--- config.mk ---
export PLATFORM = ihp-sg13g2
export DESIGN_NAME = sopc_bus_arbiter
export DESIGN_NICKNAME = d
export VERILOG_FILES = /design/src/rtl/sopc_bus_pkg.sv /design/src/rtl/sopc_bus_waitcnt.sv /design/src/rtl/sopc_bus_arbiter.sv
export SDC_FILE = /design/constraint.sdc
export NUM_CORES = 1
export LEC_CHECK = 0
export BUFFER_PORTS_ARGS = -buffer_cell sg13g2_buf_2
export CORE_MARGIN = 20
export CORE_UTILIZATION = 25
export CTS_CLUSTER_SIZE = 6
export DETAILED_ROUTE_END_ITERATION = 16
export GPL_ROUTABILITY_DRIVEN = 0
export SLEW_MARGIN = 20
export SYNTH_ARGS = -nofsm -noshare
export SYNTH_HDL_FRONTEND = slang
export SYNTH_SLANG_ARGS = --single-unit
--- constraint.sdc ---
create_clock -name clk_i -period 2.1 [get_ports clk_i]
set_input_delay 0.42 -clock clk_i [delete_from_list [all_inputs] [get_ports clk_i]]
set_output_delay 0.42 -clock clk_i [all_outputs]
set_load 0.005 [all_outputs]
--- src/rtl/sopc_bus_pkg.sv ---
// Shared encodings for the SOPC memory-bus arbiter and its wait-state counter.
// The peripheral bridge uses the same encodings.
package sopc_bus_pkg;

    typedef logic [1:0] state_t;

    localparam state_t IDLE   = 2'd0;
    localparam state_t ACCESS = 2'd1;
    localparam state_t DONE   = 2'd2;

    localparam logic GNT_IF  = 1'b0;
    localparam logic GNT_MEM = 1'b1;

    localparam logic [3:0] SEL_WORD = 4'hF;

    // Holds MEM_LAT-1 for MEM_LAT up to 7.
    localparam int WAIT_W = 3;

endpackage

--- src/rtl/sopc_bus_waitcnt.sv ---
// Loadable down-counter that flags the final wait-state cycle of a bus access.
// The arbiter loads MEM_LAT-1, so last_o rises after MEM_LAT-1 enabled cycles.
module sopc_bus_waitcnt
    import sopc_bus_pkg::*;
#(
    parameter int W = WAIT_W
) (
    input  logic         clk_i,
    input  logic         rst_ni,
    input  logic         load_i,
    input  logic [W-1:0] load_val_i,
    input  logic         en_i,
    output logic         last_o
);

    logic [W-1:0] cnt_q;
    logic [W-1:0] cnt_d;

    always_comb begin
        cnt_d = cnt_q;
        if (load_i) begin
            cnt_d = load_val_i;
        end else if (en_i && (cnt_q != '0)) begin
            cnt_d = cnt_q - W'(1);
        end
    end

    always_ff @(posedge clk_i or negedge rst_ni) begin
        if (!rst_ni) begin
            cnt_q <= '0;
        end else begin
            cnt_q <= cnt_d;
        end
    end

    assign last_o = (cnt_q == '0);

endmodule

--- src/rtl/sopc_bus_arbiter.sv ---
// Shares the single-port instruction/data memory between the fetch and load/store ports.
// Each access costs MEM_LAT wait states plus one ack cycle and one idle cycle.
module sopc_bus_arbiter
    import sopc_bus_pkg::*;
#(
    parameter int ADDR_W     = 32,
    parameter int DATA_W     = 32,
    parameter int MEM_LAT    = 2,
    parameter int STARVE_MAX = 4
) (
    input  logic              clk_i,
    input  logic              rst_ni,
    input  logic              if_req_i,
    input  logic [ADDR_W-1:0] if_addr_i,
    output logic [DATA_W-1:0] if_rdata_o,
    output logic              if_ack_o,
    input  logic              mem_req_i,
    input  logic              mem_we_i,
    input  logic [3:0]        mem_sel_i,
    input  logic [ADDR_W-1:0] mem_addr_i,
    input  logic [DATA_W-1:0] mem_wdata_i,
    output logic [DATA_W-1:0] mem_rdata_o,
    output logic              mem_ack_o,
    output logic              bus_ce_o,
    output logic              bus_we_o,
    output logic [3:0]        bus_sel_o,
    output logic [ADDR_W-1:0] bus_addr_o,
    output logic [DATA_W-1:0] bus_wdata_o,
    input  logic [DATA_W-1:0] bus_rdata_i,
    output logic              stall_if_o,
    output logic              stall_mem_o
);

    localparam int STARVE_W = $clog2(STARVE_MAX + 1);

    state_t              state_q,     state_d;
    logic                gnt_q,       gnt_d;
    logic                bus_ce_q,    bus_ce_d;
    logic                bus_we_q,    bus_we_d;
    logic [3:0]          bus_sel_q,   bus_sel_d;
    logic [ADDR_W-1:0]   bus_addr_q,  bus_addr_d;
    logic [DATA_W-1:0]   bus_wdata_q, bus_wdata_d;
    logic [DATA_W-1:0]   if_rdata_q,  if_rdata_d;
    logic [DATA_W-1:0]   mem_rdata_q, mem_rdata_d;
    logic                if_ack_q,    if_ack_d;
    logic                mem_ack_q,   mem_ack_d;
    logic [STARVE_W-1:0] starve_q,    starve_d;

    logic wc_load;
    logic wc_en;
    logic wc_last;
    logic if_starved;

    sopc_bus_waitcnt #(
        .W (WAIT_W)
    ) u_waitcnt (
        .clk_i      (clk_i),
        .rst_ni     (rst_ni),
        .load_i     (wc_load),
        .load_val_i (WAIT_W'(MEM_LAT - 1)),
        .en_i       (wc_en),
        .last_o     (wc_last)
    );

    assign if_starved = if_req_i && (starve_q == STARVE_W'(STARVE_MAX));

    always_comb begin
        state_d     = state_q;
        gnt_d       = gnt_q;
        bus_ce_d    = bus_ce_q;
        bus_we_d    = bus_we_q;
        bus_sel_d   = bus_sel_q;
        bus_addr_d  = bus_addr_q;
        bus_wdata_d = bus_wdata_q;
        if_rdata_d  = if_rdata_q;
        mem_rdata_d = mem_rdata_q;
        if_ack_d    = 1'b0;
        mem_ack_d   = 1'b0;
        starve_d    = starve_q;
        wc_load     = 1'b0;
        wc_en       = 1'b0;

        case (state_q)
            IDLE: begin
                if (if_req_i || mem_req_i) begin
                    if (mem_req_i && !if_starved) begin
                        gnt_d       = GNT_MEM;
                        bus_we_d    = mem_we_i;
                        bus_sel_d   = mem_sel_i;
                        bus_addr_d  = mem_addr_i;
                        bus_wdata_d = mem_wdata_i;
                        // Cannot overflow: MEM only wins at STARVE_MAX when IF is idle.
                        if (if_req_i) begin
                            starve_d = starve_q + STARVE_W'(1);
                        end
                    end else begin
                        gnt_d       = GNT_IF;
                        bus_we_d    = 1'b0;
                        bus_sel_d   = SEL_WORD;
                        bus_addr_d  = if_addr_i;
                        bus_wdata_d = '0;
                        starve_d    = '0;
                    end
                    bus_ce_d = 1'b1;
                    wc_load  = 1'b1;
                    state_d  = ACCESS;
                end
            end
            ACCESS: begin
                wc_en = 1'b1;
                if (wc_last) begin
                    if (gnt_q == GNT_IF) begin
                        if_rdata_d = bus_rdata_i;
                        if_ack_d   = 1'b1;
                    end else begin
                        if (!bus_we_q) begin
                            mem_rdata_d = bus_rdata_i;
                        end
                        mem_ack_d = 1'b1;
                    end
                    bus_ce_d    = 1'b0;
                    bus_we_d    = 1'b0;
                    bus_sel_d   = '0;
                    bus_addr_d  = '0;
                    bus_wdata_d = '0;
                    state_d     = DONE;
                end
            end
            // Requester still sees its req high here, so arbitration waits a cycle.
            DONE: begin
                state_d = IDLE;
            end
            default: begin
                state_d = IDLE;
            end
        endcase
    end

    always_ff @(posedge clk_i or negedge rst_ni) begin
        if (!rst_ni) begin
            state_q     <= IDLE;
            gnt_q       <= GNT_IF;
            bus_ce_q    <= 1'b0;
            bus_we_q    <= 1'b0;
            bus_sel_q   <= '0;
            bus_addr_q  <= '0;
            bus_wdata_q <= '0;
            if_rdata_q  <= '0;
            mem_rdata_q <= '0;
            if_ack_q    <= 1'b0;
            mem_ack_q   <= 1'b0;
            starve_q    <= '0;
        end else begin
            state_q     <= state_d;
            gnt_q       <= gnt_d;
            bus_ce_q    <= bus_ce_d;
            bus_we_q    <= bus_we_d;
            bus_sel_q   <= bus_sel_d;
            bus_addr_q  <= bus_addr_d;
            bus_wdata_q <= bus_wdata_d;
            if_rdata_q  <= if_rdata_d;
            mem_rdata_q <= mem_rdata_d;
            if_ack_q    <= if_ack_d;
            mem_ack_q   <= mem_ack_d;
            starve_q    <= starve_d;
        end
    end

    assign bus_ce_o    = bus_ce_q;
    assign bus_we_o    = bus_we_q;
    assign bus_sel_o   = bus_sel_q;
    assign bus_addr_o  = bus_addr_q;
    assign bus_wdata_o = bus_wdata_q;
    assign if_rdata_o  = if_rdata_q;
    assign mem_rdata_o = mem_rdata_q;
    assign if_ack_o    = if_ack_q;
    assign mem_ack_o   = mem_ack_q;
    assign stall_if_o  = if_req_i & ~if_ack_q;
    assign stall_mem_o = mem_req_i & ~mem_ack_q;

endmodule

==> reports/metrics.csv, run 1 <==
stage,metric,value,unit
drt,Routed Metal2 length,16.72,mm
sta,post-layout min period,1474,ps
synth,post-synth cell types,21,
setup_path,Critical Path End Type,flop,
cts,CTS root buf,buf_8,
drt,vias per cell,5.684,
cts,TritonCTS clock tree,built,
pwr,switching part of the total power,0.2462,
sta,Tcrit/Tclk final,0.7019,
synth,Synth top area share,0.6347,
final_layout,Ant. Diodes,0,
hold_path,Worst Hold Depth,3,
pwr,static leakage,1.876,µW
pwr,Sw Pwr,3103,µW
place,Post-DP HPWL,24.98,mm
sta,unrepaired setup endpoints after global routing,false,
global_routing,first-pass GRT wire length,44.59,mm
synth,post-synth top area cell,dfrbpq_1,
cts,worst-skew pair later-pin latency,380,ps
setup_path,crit path DAT,1720,ps
setup_path,CP startpoint kind,flop,
drt,Iter 0 DRT Violations,216,
status,outcome,"finished, violations left",
cts,post-cts resize count,0,
synth,Synth Register Bits,145,
cts,H-tree depth,5,
sta,Final Setup Violations,0,
sta,worst slew pin tran,372.8,ps
cts,clk slew on worst S/H paths,30,ps
setup_path,peak fanout along the critical path,8,
floorplan,Core ar.,0.04391,mm²
floorplan,Tapcells,0,
cts,CTS Sinks,145,
pwr,Gate power share,0.262,
sta,Max Freq,678.4,MHz
flow_run,max_cap viols,0,
cts,Post-CTS Setup Inserts,0,
floorplan,Die Ht,251.6,µm
pwr,power per cell area,808.0,mW/mm²
pwr,Seq pwr share,0.476,
drt,routed wl Metal3,14.20,mm
global_routing,initial antenna violation count,0,
setup_path,Setup CP Type,flop to flop,
sta,skew final,23.41,ps
synth,Ys Warns,1,
setup_path,R2R depth,6,
global_routing,vias in the first global route,5756,
final_layout,most frequent cells in the layout,"280 x buf_2, 146 x nand3_1, 145 x dfrbpq_1",
cts,Post-CTS Hold Buffers,0,
synth,sequential share of the synthesized area,0.6347,
synth,Post-Syn Area per Cell,20.61,µm²
place,Cells after DPL,860,
cts,Clock Tree Buf Depth,3,
global_routing,grt total ovfl,0,
drt,routed wire length,31.12,mm
final_layout,Finished Layout Cells,924,
synth,post-synthesis net count,680,
hold_path,Hold/Removal Path Class,input port to flop,
pwr,Clock power frac,0.262,
drt,DRT antenna net count,0,
floorplan,full die area,0.06329,mm²
final_layout,Filler Cells Inserted,2805,
sta,max-fanout violation count,1,
final_layout,"most common cell after layout, fill and taps aside",buf_2,
synth,Netlist Area Pre-Place,0.01119,mm²
floorplan,IO Count,275,
final_layout,P&R area growth vs syn,39.36,%
pwr,Internal Power,9497,µW
place,count of buffers from port buffering,274,
cts,CTS Buf Count,49,
drt,Residual DRC,0,
setup_path,Crit path required time,2340,ps
global_routing,largest net degree at the start of global routing,17,
floorplan,row cnt,55,
drt,routed wl Metal4,160,µm
drt,Vias,5252,
floorplan,Die X,251.6,µm
floorplan,Initial Util,0.2549,
final_layout,layout cell share with drive strength beyond 1,0.3647,
synth,Syn Inst Count,543,
sta,Setup TNS,0,ps
sta,Final Hold Vio Count,0,
drt,First-pass DRT Iterations,4,
drt,Max Used Layer,Metal5,
drt,Routed WL per cell,33.68,µm
global_routing,GRT Overall Usage,0.06448,
final_layout,Final #Nets,1048,
sta,Max Transition Viols Final,0,
status,violated checks,max-fanout violations,
pwr,Worst VDD drop,0.007537,V
sta,relative slew slack,0.8513,
synth,Synth area leaders,"dfrbpq_1 63%, nand3_1 12%, mux2_1 11%",
## cells by family (layout without fill, tap and decap cells)
family,Yosys count,after routing,share of synthesized area
mux,66,66,0.1070
compound gates,48,48,0.04052
flops,145,145,0.6347
buf+inv,86,467,0.05642
simple gates,198,198,0.1613
## final timing paths
kind                                        startpoint                           to  slack, ps
setup / recovery                state_q[1]$_DFFE_PN0P_  bus_wdata_o[27]$_DFFE_PN0P_        630
hold / removal                         mem_wdata_i[22]  bus_wdata_o[22]$_DFFE_PN0P_        210
min in group asynchronous                       rst_ni   mem_rdata_o[2]$_DFFE_PN0P_        320
hold reg to reg            bus_wdata_o[22]$_DFFE_PN0P_  bus_wdata_o[22]$_DFFE_PN0P_        290
setup reg to reg                state_q[1]$_DFFE_PN0P_  bus_wdata_o[27]$_DFFE_PN0P_        630
max in group asynchronous                       rst_ni   bus_addr_o[13]$_DFFE_PN0P_       1210
## routing by layer
layer / GRT usage / vias to the layer above
Metal4: 0 / 2
Metal2: 0.1568 / 2440
Metal1: - / 2767
Metal3: 0.1061 / 43
Metal5: 0 / -
## state kept, by name, summed over array words and instances (netlist names), 2 cells and up
register         cells
bus_addr_o          32
bus_sel_o            4
bus_wdata_o         32
if_rdata_o          32
mem_rdata_o         32
starve_q             3
state_q              2
u_waitcnt.cnt_q      3
## power by group through the flow
stage / sequential, µW / combinational [µW] / clock [µW]
6_report: 6000 / 3300 / 3300
5_1_grt: 6110 / 3660 / 3500
3_5_place_dp: 6040 / 3350 / 0
4_1_cts: 6020 / 3360 / 3350
3_3_place_gp: 6010 / 3320 / 0
2_1_floorplan: 5960 / 1610 / 0
## worst max-delay path, stage by stage, from the launching register on
cell and delay [ps]:
dfrbpq_1 170, nand2b_1 200, or4_1 250, buf_1 180, nand2_1 230, buf_1 230
o21ai_1 90
## metrics by stage
step	power [µW]	util	instance area (µm²)	hold slack, ps	setup WS [ps]
after floorplan	7569	-	11190	270.9	899.6
after global placement	9338	0.3191	14010	286.8	545.7
after detailed placement	9382	0.3191	14010	289.3	536.0
after CTS	12730	0.3552	15600	186.2	540.3
after global routing	13280	0.3552	15600	139.7	434.1
final	12600	0.3552	15600	205.4	625.9
## cell type report
cell class              instances  area [µm²]  area share
clock inverters                15       81.65    0.005235
inverters                      38       206.8     0.01326
multi-input cells             312        3456      0.2216
clock buffers                  49        1504     0.09644
flip-flops and latches        145        7103      0.4554
repair buffers                365        3244      0.2080
## cells in the mapped netlist (all sizes together)
cell,count
nand3,146
dfrbpq,145
mux2,66
buf,48
inv,38
o21ai,38
nand4,17
nand2,11
nor2,11
nor3,6
a22oi,4
a21o,3
a21oi,3
nand2b,2
nor2b,2
or4,2
and2,1
(Power assumes the default switching activity.)
==> run 2, diff against run 1 <==
clock period = 1.2 ns   (was 2.1 ns; I/O delays follow)
==> reports/metrics.csv, run 2 (synthesis gave the netlist of run 1 again) <==
stage,metric,value,unit,change
pwr,power per cell area,1385,mW/mm²,+71%
setup_path,R2R setup slack,50,ps,-570 ps
setup_path,Worst path slowest cell,or4_1,,
status,violated checks,max-fanout violations,,
cts,H-tree depth,5,,unchanged
cts,worst-skew pair later-pin latency,370,ps,about the same
setup_path,Critical Path End Type,flop,,
drt,Iter 0 DRT Violations,218,,+0.93%
drt,vias per cell,5.644,,-0.70%
cts,CTS root buf,buf_8,,
sta,worst slew pin tran,234.4,ps,-138.4 ps
pwr,Seq pwr share,0.464,,-0.012
drt,routed wire length,31.26,mm,+0.45%
sta,skew final,17.66,ps,-5.750 ps
global_routing,largest net degree at the start of global routing,17,,unchanged
global_routing,vias in the first global route,5851,,+1.7%
floorplan,IO Count,275,,unchanged
status,outcome,"finished, violations left",,
setup_path,peak fanout along the critical path,8,,unchanged
hold_path,Hold/Removal Path Class,input port to flop,,
pwr,switching part of the total power,0.2435,,-0.002756
drt,Routed WL per cell,32.80,µm,-2.6%
cts,clk slew on worst S/H paths,30,ps,about the same
setup_path,critical-path cell list,nand2b_1 -> or4_1 -> buf_2 -> nor3_2 -> buf_8 -> buf_16 -> mux2_1,,
sta,Tcrit/Tclk final,0.9567,,+0.2548
floorplan,Core ar.,0.04391,mm²,unchanged
place,Place WS,-26.48,ps,-562.5 ps
final_layout,Final #Nets,1077,,+2.8%
sta,Final Hold Vio Count,0,,unchanged
final_layout,most frequent cells in the layout,"305 x buf_2, 146 x nand3_1, 145 x dfrbpq_1",,
sta,Max Transition Viols Final,0,,unchanged
setup_path,WP buf/inv,3,,+1
sta,Final Setup Violations,0,,unchanged
setup_path,WP depth,7,,+1
setup_path,Setup CP Type,flop to flop,,
place,Placed Area,0.01447,mm²,+3.3%
global_routing,GRT Overall Usage,0.06354,,-0.0009351
floorplan,Initial Util,0.2549,,unchanged
pwr,Gate power share,0.280,,+0.018
hold_path,Worst Hold Depth,3,,unchanged
setup_path,CP startpoint kind,flop,,
floorplan,Die X,251.6,µm,unchanged
pwr,static leakage,1.861,µW,-0.79%
final_layout,P&R area growth vs syn,45.51,%,
drt,Vias,5379,,+2.4%
drt,First-pass DRT Iterations,5,,+1
sta,Setup WS post-layout,51.95,ps,-574.0 ps
pwr,Sw Pwr,5491,µW,+77%
pwr,Clock power frac,0.255,,-0.007
final_layout,"most common cell after layout, fill and taps aside",buf_2,,
place,count of buffers from port buffering,274,,unchanged
setup_path,R2R depth,7,,+1
floorplan,full die area,0.06329,mm²,unchanged
floorplan,Tapcells,0,,unchanged
pwr,Worst VDD drop,0.01208,V,+60%
drt,DRT antenna net count,0,,unchanged
global_routing,first-pass GRT wire length,44.58,mm,about the same
final_layout,Final Cell Area,0.01628,mm²,+4.4%
pwr,power consumption,22550,µW,+79%
global_routing,grt total ovfl,0,,unchanged
cts,Clock Tree Buf Depth,3,,unchanged
sta,post-layout min period,1148,ps,-326.0 ps
cts,TritonCTS clock tree,built,,
floorplan,row cnt,55,,unchanged
sta,Max Freq,871.0,MHz,+28%
final_layout,layout cell share with drive strength beyond 1,0.4008,,+0.03612
sta,relative slew slack,0.9065,,+0.05521
drt,Residual DRC,0,,unchanged
flow_run,max_cap viols,0,,unchanged
floorplan,Die Ht,251.6,µm,unchanged
pwr,Internal Power,17060,µW,+80%
place,Post-DP HPWL,25.08,mm,+0.41%
setup_path,crit path DAT,1390,ps,-330 ps
setup_path,Crit path required time,1440,ps,-900 ps
setup_path,Max stage delay on crit path,190,ps,-60 ps
final_layout,Ant. Diodes,0,,unchanged
sta,max-fanout violation count,1,,unchanged
sta,unrepaired setup endpoints after global routing,true,,
cts,CTS Sinks,145,,unchanged
global_routing,initial antenna violation count,0,,unchanged
cts,CTS Buf Count,49,,unchanged
setup_path,critical path's top delay family,simple AND/OR/NAND/NOR gates,,
-- run 2: power groups by stage --
| stage | Clock [µW] | Combinational [µW] | Sequential, µW |
|---|---|---|---|
| 6_report | 5750 | 6330 | 10500 |
| 5_1_grt | 6080 | 6940 | 10700 |
| 4_1_cts | 5830 | 6300 | 10500 |
| 3_5_place_dp | 0 | 6270 | 10500 |
| 3_3_place_gp | 0 | 6210 | 10500 |
| 2_1_floorplan | 0 | 2820 | 10400 |
-- run 2: final cells by class --
class / instances / area [µm²]
Clock buffer: 49 / 1504
Clock inverter: 15 / 81.65
Fill cell: 2735 / 27620
Inverter: 38 / 206.8
Multi-Input combinational cell: 312 / 3456
Sequential cell: 145 / 7103
Timing Repair Buffer: 394 / 3932
-- run 2: worst paths after layout --
path / from / endpoint
worst max-delay path: state_q[1]$_DFFE_PN0P_ / mem_rdata_o[26]$_DFFE_PN0P_
worst min-delay path: mem_wdata_i[22] / bus_wdata_o[22]$_DFFE_PN0P_
worst max register to register: state_q[1]$_DFFE_PN0P_ / mem_rdata_o[26]$_DFFE_PN0P_
worst min register to register: bus_wdata_o[24]$_DFFE_PN0P_ / bus_wdata_o[24]$_DFFE_PN0P_
max in group asynchronous: rst_ni / bus_addr_o[20]$_DFFE_PN0P_
min in group asynchronous: rst_ni / mem_rdata_o[3]$_DFFE_PN0P_
-- run 2: stage by stage --
stage               utilization  std cells  TNS (ps)  hold slack [ps]
floorplan                     -        543    -11.61            270.9
global placement         0.3294        879         0            286.2
detailed placement       0.3295        880    -163.7            289.5
CTS                      0.3658        944         0            10.72
global route             0.3709        953    -263.4            4.509
finish                   0.3709        953         0            39.97
-- run 2: layer usage --
metal	wire length [µm]	global-route usage	up-vias
Metal1	-	-	2826
Metal2	16450	0.1532	2491
Metal3	14410	0.1052	62
Metal4	405	0.0005547	0
Metal5	0	0	-
-- run 2: timing repair --
action,in CTS,in global routing
setup buffers,0,1
hold endpoints to repair,0,8
setup endpoints to repair,17,51
hold buffers,0,8
gates resized for setup,3,10
-- run 2: worst min-delay path, stage by stage --
cell and delay [ps]:
buf_2 60, nand3_1 30, o21ai_1 40
==> run 3, diff against run 2 <==
BUFFER_PORTS_ARGS = not set   (was -buffer_cell sg13g2_buf_2)
DONT_BUFFER_PORTS = 1   (was not set)
SYNTH_HIERARCHICAL = 1   (was not set)
==> reports/metrics.csv, run 3 <==
stage,metric,value,unit,change
status,outcome,"finished, violations left",,
status,violated checks,"negative hold slack, max-fanout violations",,
setup_path,crit path DAT,1370,ps,-20 ps
final_layout,Filler Cells Inserted,2580,,-5.7%
synth,sequential share of the synthesized area,0.6419,,+0.007175
final_layout,"most common cell after layout, fill and taps aside",dfrbpq_1,,
drt,Iter 0 DRT Violations,392,,+80%
drt,DRT antenna net count,0,,unchanged
drt,vias per cell,6.429,,+14%
final_layout,layout cell share with drive strength beyond 1,0.1162,,-0.2846
cts,CTS root buf,buf_8,,
final_layout,Final #Nets,881,,-18%
floorplan,Die X,250.4,µm,-0.47%
final_layout,most frequent cells in the layout,"145 x dfrbpq_1, 120 x dlygate4sd3_1, 96 x nand3_1",,
sta,relative slew slack,0.9218,,+0.01529
setup_path,CP startpoint kind,flop,,
flow_run,max_cap viols,0,,unchanged
synth,most frequent cell after synthesis,dfrbpq_1,,
sta,Tcrit/Tclk final,0.9354,,-0.02135
cts,H-tree depth,5,,unchanged
sta,post-layout min period,1122,ps,-25.62 ps
floorplan,full die area,0.06270,mm²,-0.94%
place,count of buffers from port buffering,0,,-100%
pwr,switching part of the total power,0.2355,,-0.007993
cts,CTS Sinks,145,,unchanged
setup_path,Worst path slowest cell,dfrbpq_1,,
setup_path,R2R depth,7,,unchanged
floorplan,row cnt,54,,-1.8%
sta,Max Transition Viols Final,0,,unchanged
synth,Synth Flop Type,dfrbpq_1,,
sta,max-fanout violation count,1,,unchanged
pwr,Worst VDD drop,0.008156,V,-32%
drt,routed wire length,30.21,mm,-3.4%
sta,Setup WS post-layout,77.56,ps,+25.62 ps
sta,skew final,11.16,ps,-6.500 ps
pwr,static leakage,1.884,µW,+1.3%
synth,Synth area leaders,"dfrbpq_1 64%, mux2_1 10%, nand3_1 7.9%",,
sta,unrepaired setup endpoints after global routing,false,,
pwr,Sw Pwr,4778,µW,-13%
cts,clk slew on worst S/H paths,30,ps,about the same
synth,post-synth top area cell,dfrbpq_1,,
pwr,Internal Power,15510,µW,-9.1%
synth,Synth top area share,0.6419,,+0.007175
synth,Syn Inst Count,539,,-0.74%
global_routing,largest net degree at the start of global routing,146,,+129
drt,Residual DRC,0,,unchanged
drt,Vias,4867,,-9.5%
setup_path,Critical Path End Type,flop,,
final_layout,Ant. Diodes,0,,unchanged
setup_path,Setup CP Type,flop to flop,,
place,Post-DP HPWL,20.68,mm,-18%
pwr,Seq pwr share,0.531,,+0.067
synth,Netlist Area Pre-Place,0.01107,mm²,-1.1%
synth,post-synth cell types,28,,+33%
floorplan,IO Count,275,,unchanged
pwr,power per cell area,1355,mW/mm²,-2.1%
sta,Final Hold Vio Count,2,,+2
sta,Final Setup Violations,0,,unchanged
hold_path,Hold/Removal Path Class,input port to async pin,,
setup_path,peak fanout along the critical path,7,,-1
floorplan,Die Ht,250.4,µm,-0.47%
synth,Post-synth top cells,"145 x dfrbpq_1, 96 x nand3_1, 76 x nand2_1",,
global_routing,GRT Overall Usage,0.06203,,-0.001513
synth,Ys Warns,4,,+3
cts,CTS Buf Count,49,,unchanged
global_routing,vias in the first global route,4810,,-18%
global_routing,first-pass GRT wire length,42.11,mm,-5.6%
cts,TritonCTS clock tree,built,,
drt,Routed WL per cell,39.91,µm,+22%
synth,Synth Register Bits,145,,unchanged
floorplan,Core ar.,0.04282,mm²,-2.5%
synth,Post-Syn Area per Cell,20.53,µm²,-0.38%
cts,worst-skew pair later-pin latency,370,ps,about the same
setup_path,WP buf/inv,3,,unchanged
sta,worst slew pin tran,196.0,ps,-38.35 ps
floorplan,Initial Util,0.2585,,+0.003578
setup_path,Crit path required time,1440,ps,about the same
pwr,Clock power frac,0.285,,+0.030
setup_path,Max stage delay on crit path,200,ps,about the same
sta,Max Freq,890.9,MHz,+2.3%
sta,Setup TNS,0,ps,unchanged
global_routing,initial antenna violation count,0,,unchanged
sta,hold_ws,-15.93,ps,-55.89 ps
floorplan,Tapcells,0,,unchanged
place,Place WS,1.218,ps,+27.70 ps
setup_path,critical path's top delay family,buffers and inverters,,
setup_path,WP depth,7,,unchanged
setup_path,critical-path cell list,nor3_2 -> buf_2 -> nand2_2 -> nor2_1 -> buf_8 -> buf_1 -> mux2_1,,
drt,First-pass DRT Iterations,4,,-1
global_routing,grt total ovfl,0,,unchanged
pwr,Gate power share,0.184,,-0.096
final_layout,P&R area growth vs syn,35.30,%,
cts,Clock Tree Buf Depth,3,,unchanged
-- run 3: changes by cell type in the layout (fill, tap and decap cells not counted), sizes merged, moves of 16 or more --
cell         previous run  this run
nand3                 146        96
nand2                  11        77
dlygate4sd3             8       120
nand4                  17         1
buf                   435       117
-- run 3: path summary, 6_finish.rpt --
path / startpoint / end / slack, ps
min in group clk_i: if_addr_i[6] / bus_addr_o[6]$_DFFE_PN0P_ / 20
worst max register to register: u_waitcnt/cnt_q[2]$_DFFE_PN0P_ / if_rdata_o[19]$_DFFE_PN0P_ / 80
worst max-delay path: u_waitcnt/cnt_q[2]$_DFFE_PN0P_ / if_rdata_o[19]$_DFFE_PN0P_ / 80
worst min-delay path: rst_ni / bus_addr_o[15]$_DFFE_PN0P_ / -20
worst min register to register: bus_sel_o[0]$_DFFE_PN0P_ / bus_sel_o[0]$_DFFE_PN0P_ / 300
max in group asynchronous: rst_ni / mem_rdata_o[13]$_DFFE_PN0P_ / 1060
-- run 3: metrics by stage --
step	area (µm²)	utilization	power, µW	hold slack [ps]	std cells
after detailed placement	11390	0.2661	14210	296.3	572
after CTS	14910	0.3481	20300	1.303	754
after global placement	11390	0.2661	14110	291.9	572
final	14970	0.3497	20290	-15.93	757
after floorplan	11070	-	12650	268.2	540
after global routing	14970	0.3497	21240	0.05451	757
-- run 3: cell type report --
cell class | count | area [µm²] | area share
Tie cell | 3 | 21.77 | 0.001454
Sequential cell | 145 | 7103 | 0.4744
Clock inverter | 15 | 81.65 | 0.005453
Inverter | 39 | 212.3 | 0.01418
Timing Repair Buffer | 188 | 2651 | 0.1770
Multi-Input combinational cell | 318 | 3398 | 0.2270
Clock buffer | 49 | 1504 | 0.1005
-- run 3: power by group through the flow --
stage / registers, µW / logic, µW / clock network [µW]
after floorplan: 10200 / 2500 / 0
after global placement: 10800 / 3260 / 0
after detailed placement: 10800 / 3370 / 0
after CTS: 10800 / 3610 / 5870
after global routing: 11000 / 4110 / 6140
final: 10800 / 3730 / 5790
-- run 3: worst register-to-register path, stage by stage, from the launching register on --
cell	delay, ps
dfrbpq_1	200
nor3_2	110
buf_2	100
nand2_2	60
nor2_1	100
buf_8	110
buf_1	130
mux2_1	180
-- run 3: cell families after synthesis --
logic type      after synthesis  share of synthesized area
compound gates               52                    0.04459
buf+inv                      74                    0.05116
flops                       145                     0.6419
mux                          66                     0.1085
other cells                   2                   0.001312
simple gates                200                     0.1525
-- run 3: timing repair --
item	in CTS	in global routing
setup buffers	0	1
hold endpoints to repair	123	2
hold buffers	118	2
gates resized for setup	0	7
endpoints found under the setup margin	0	59
-- run 3: layer usage --
metal | vias to the layer above | share of wire | GRT usage | wire length (µm)
Metal1 | 2352 | - | - | -
Metal2 | 2319 | 0.54 | 0.1617 | 16410
Metal3 | 196 | 0.41 | 0.09036 | 12400
Metal4 | 0 | 0.047 | 0.004195 | 1407
Metal5 | - | 0 | 0 | 0
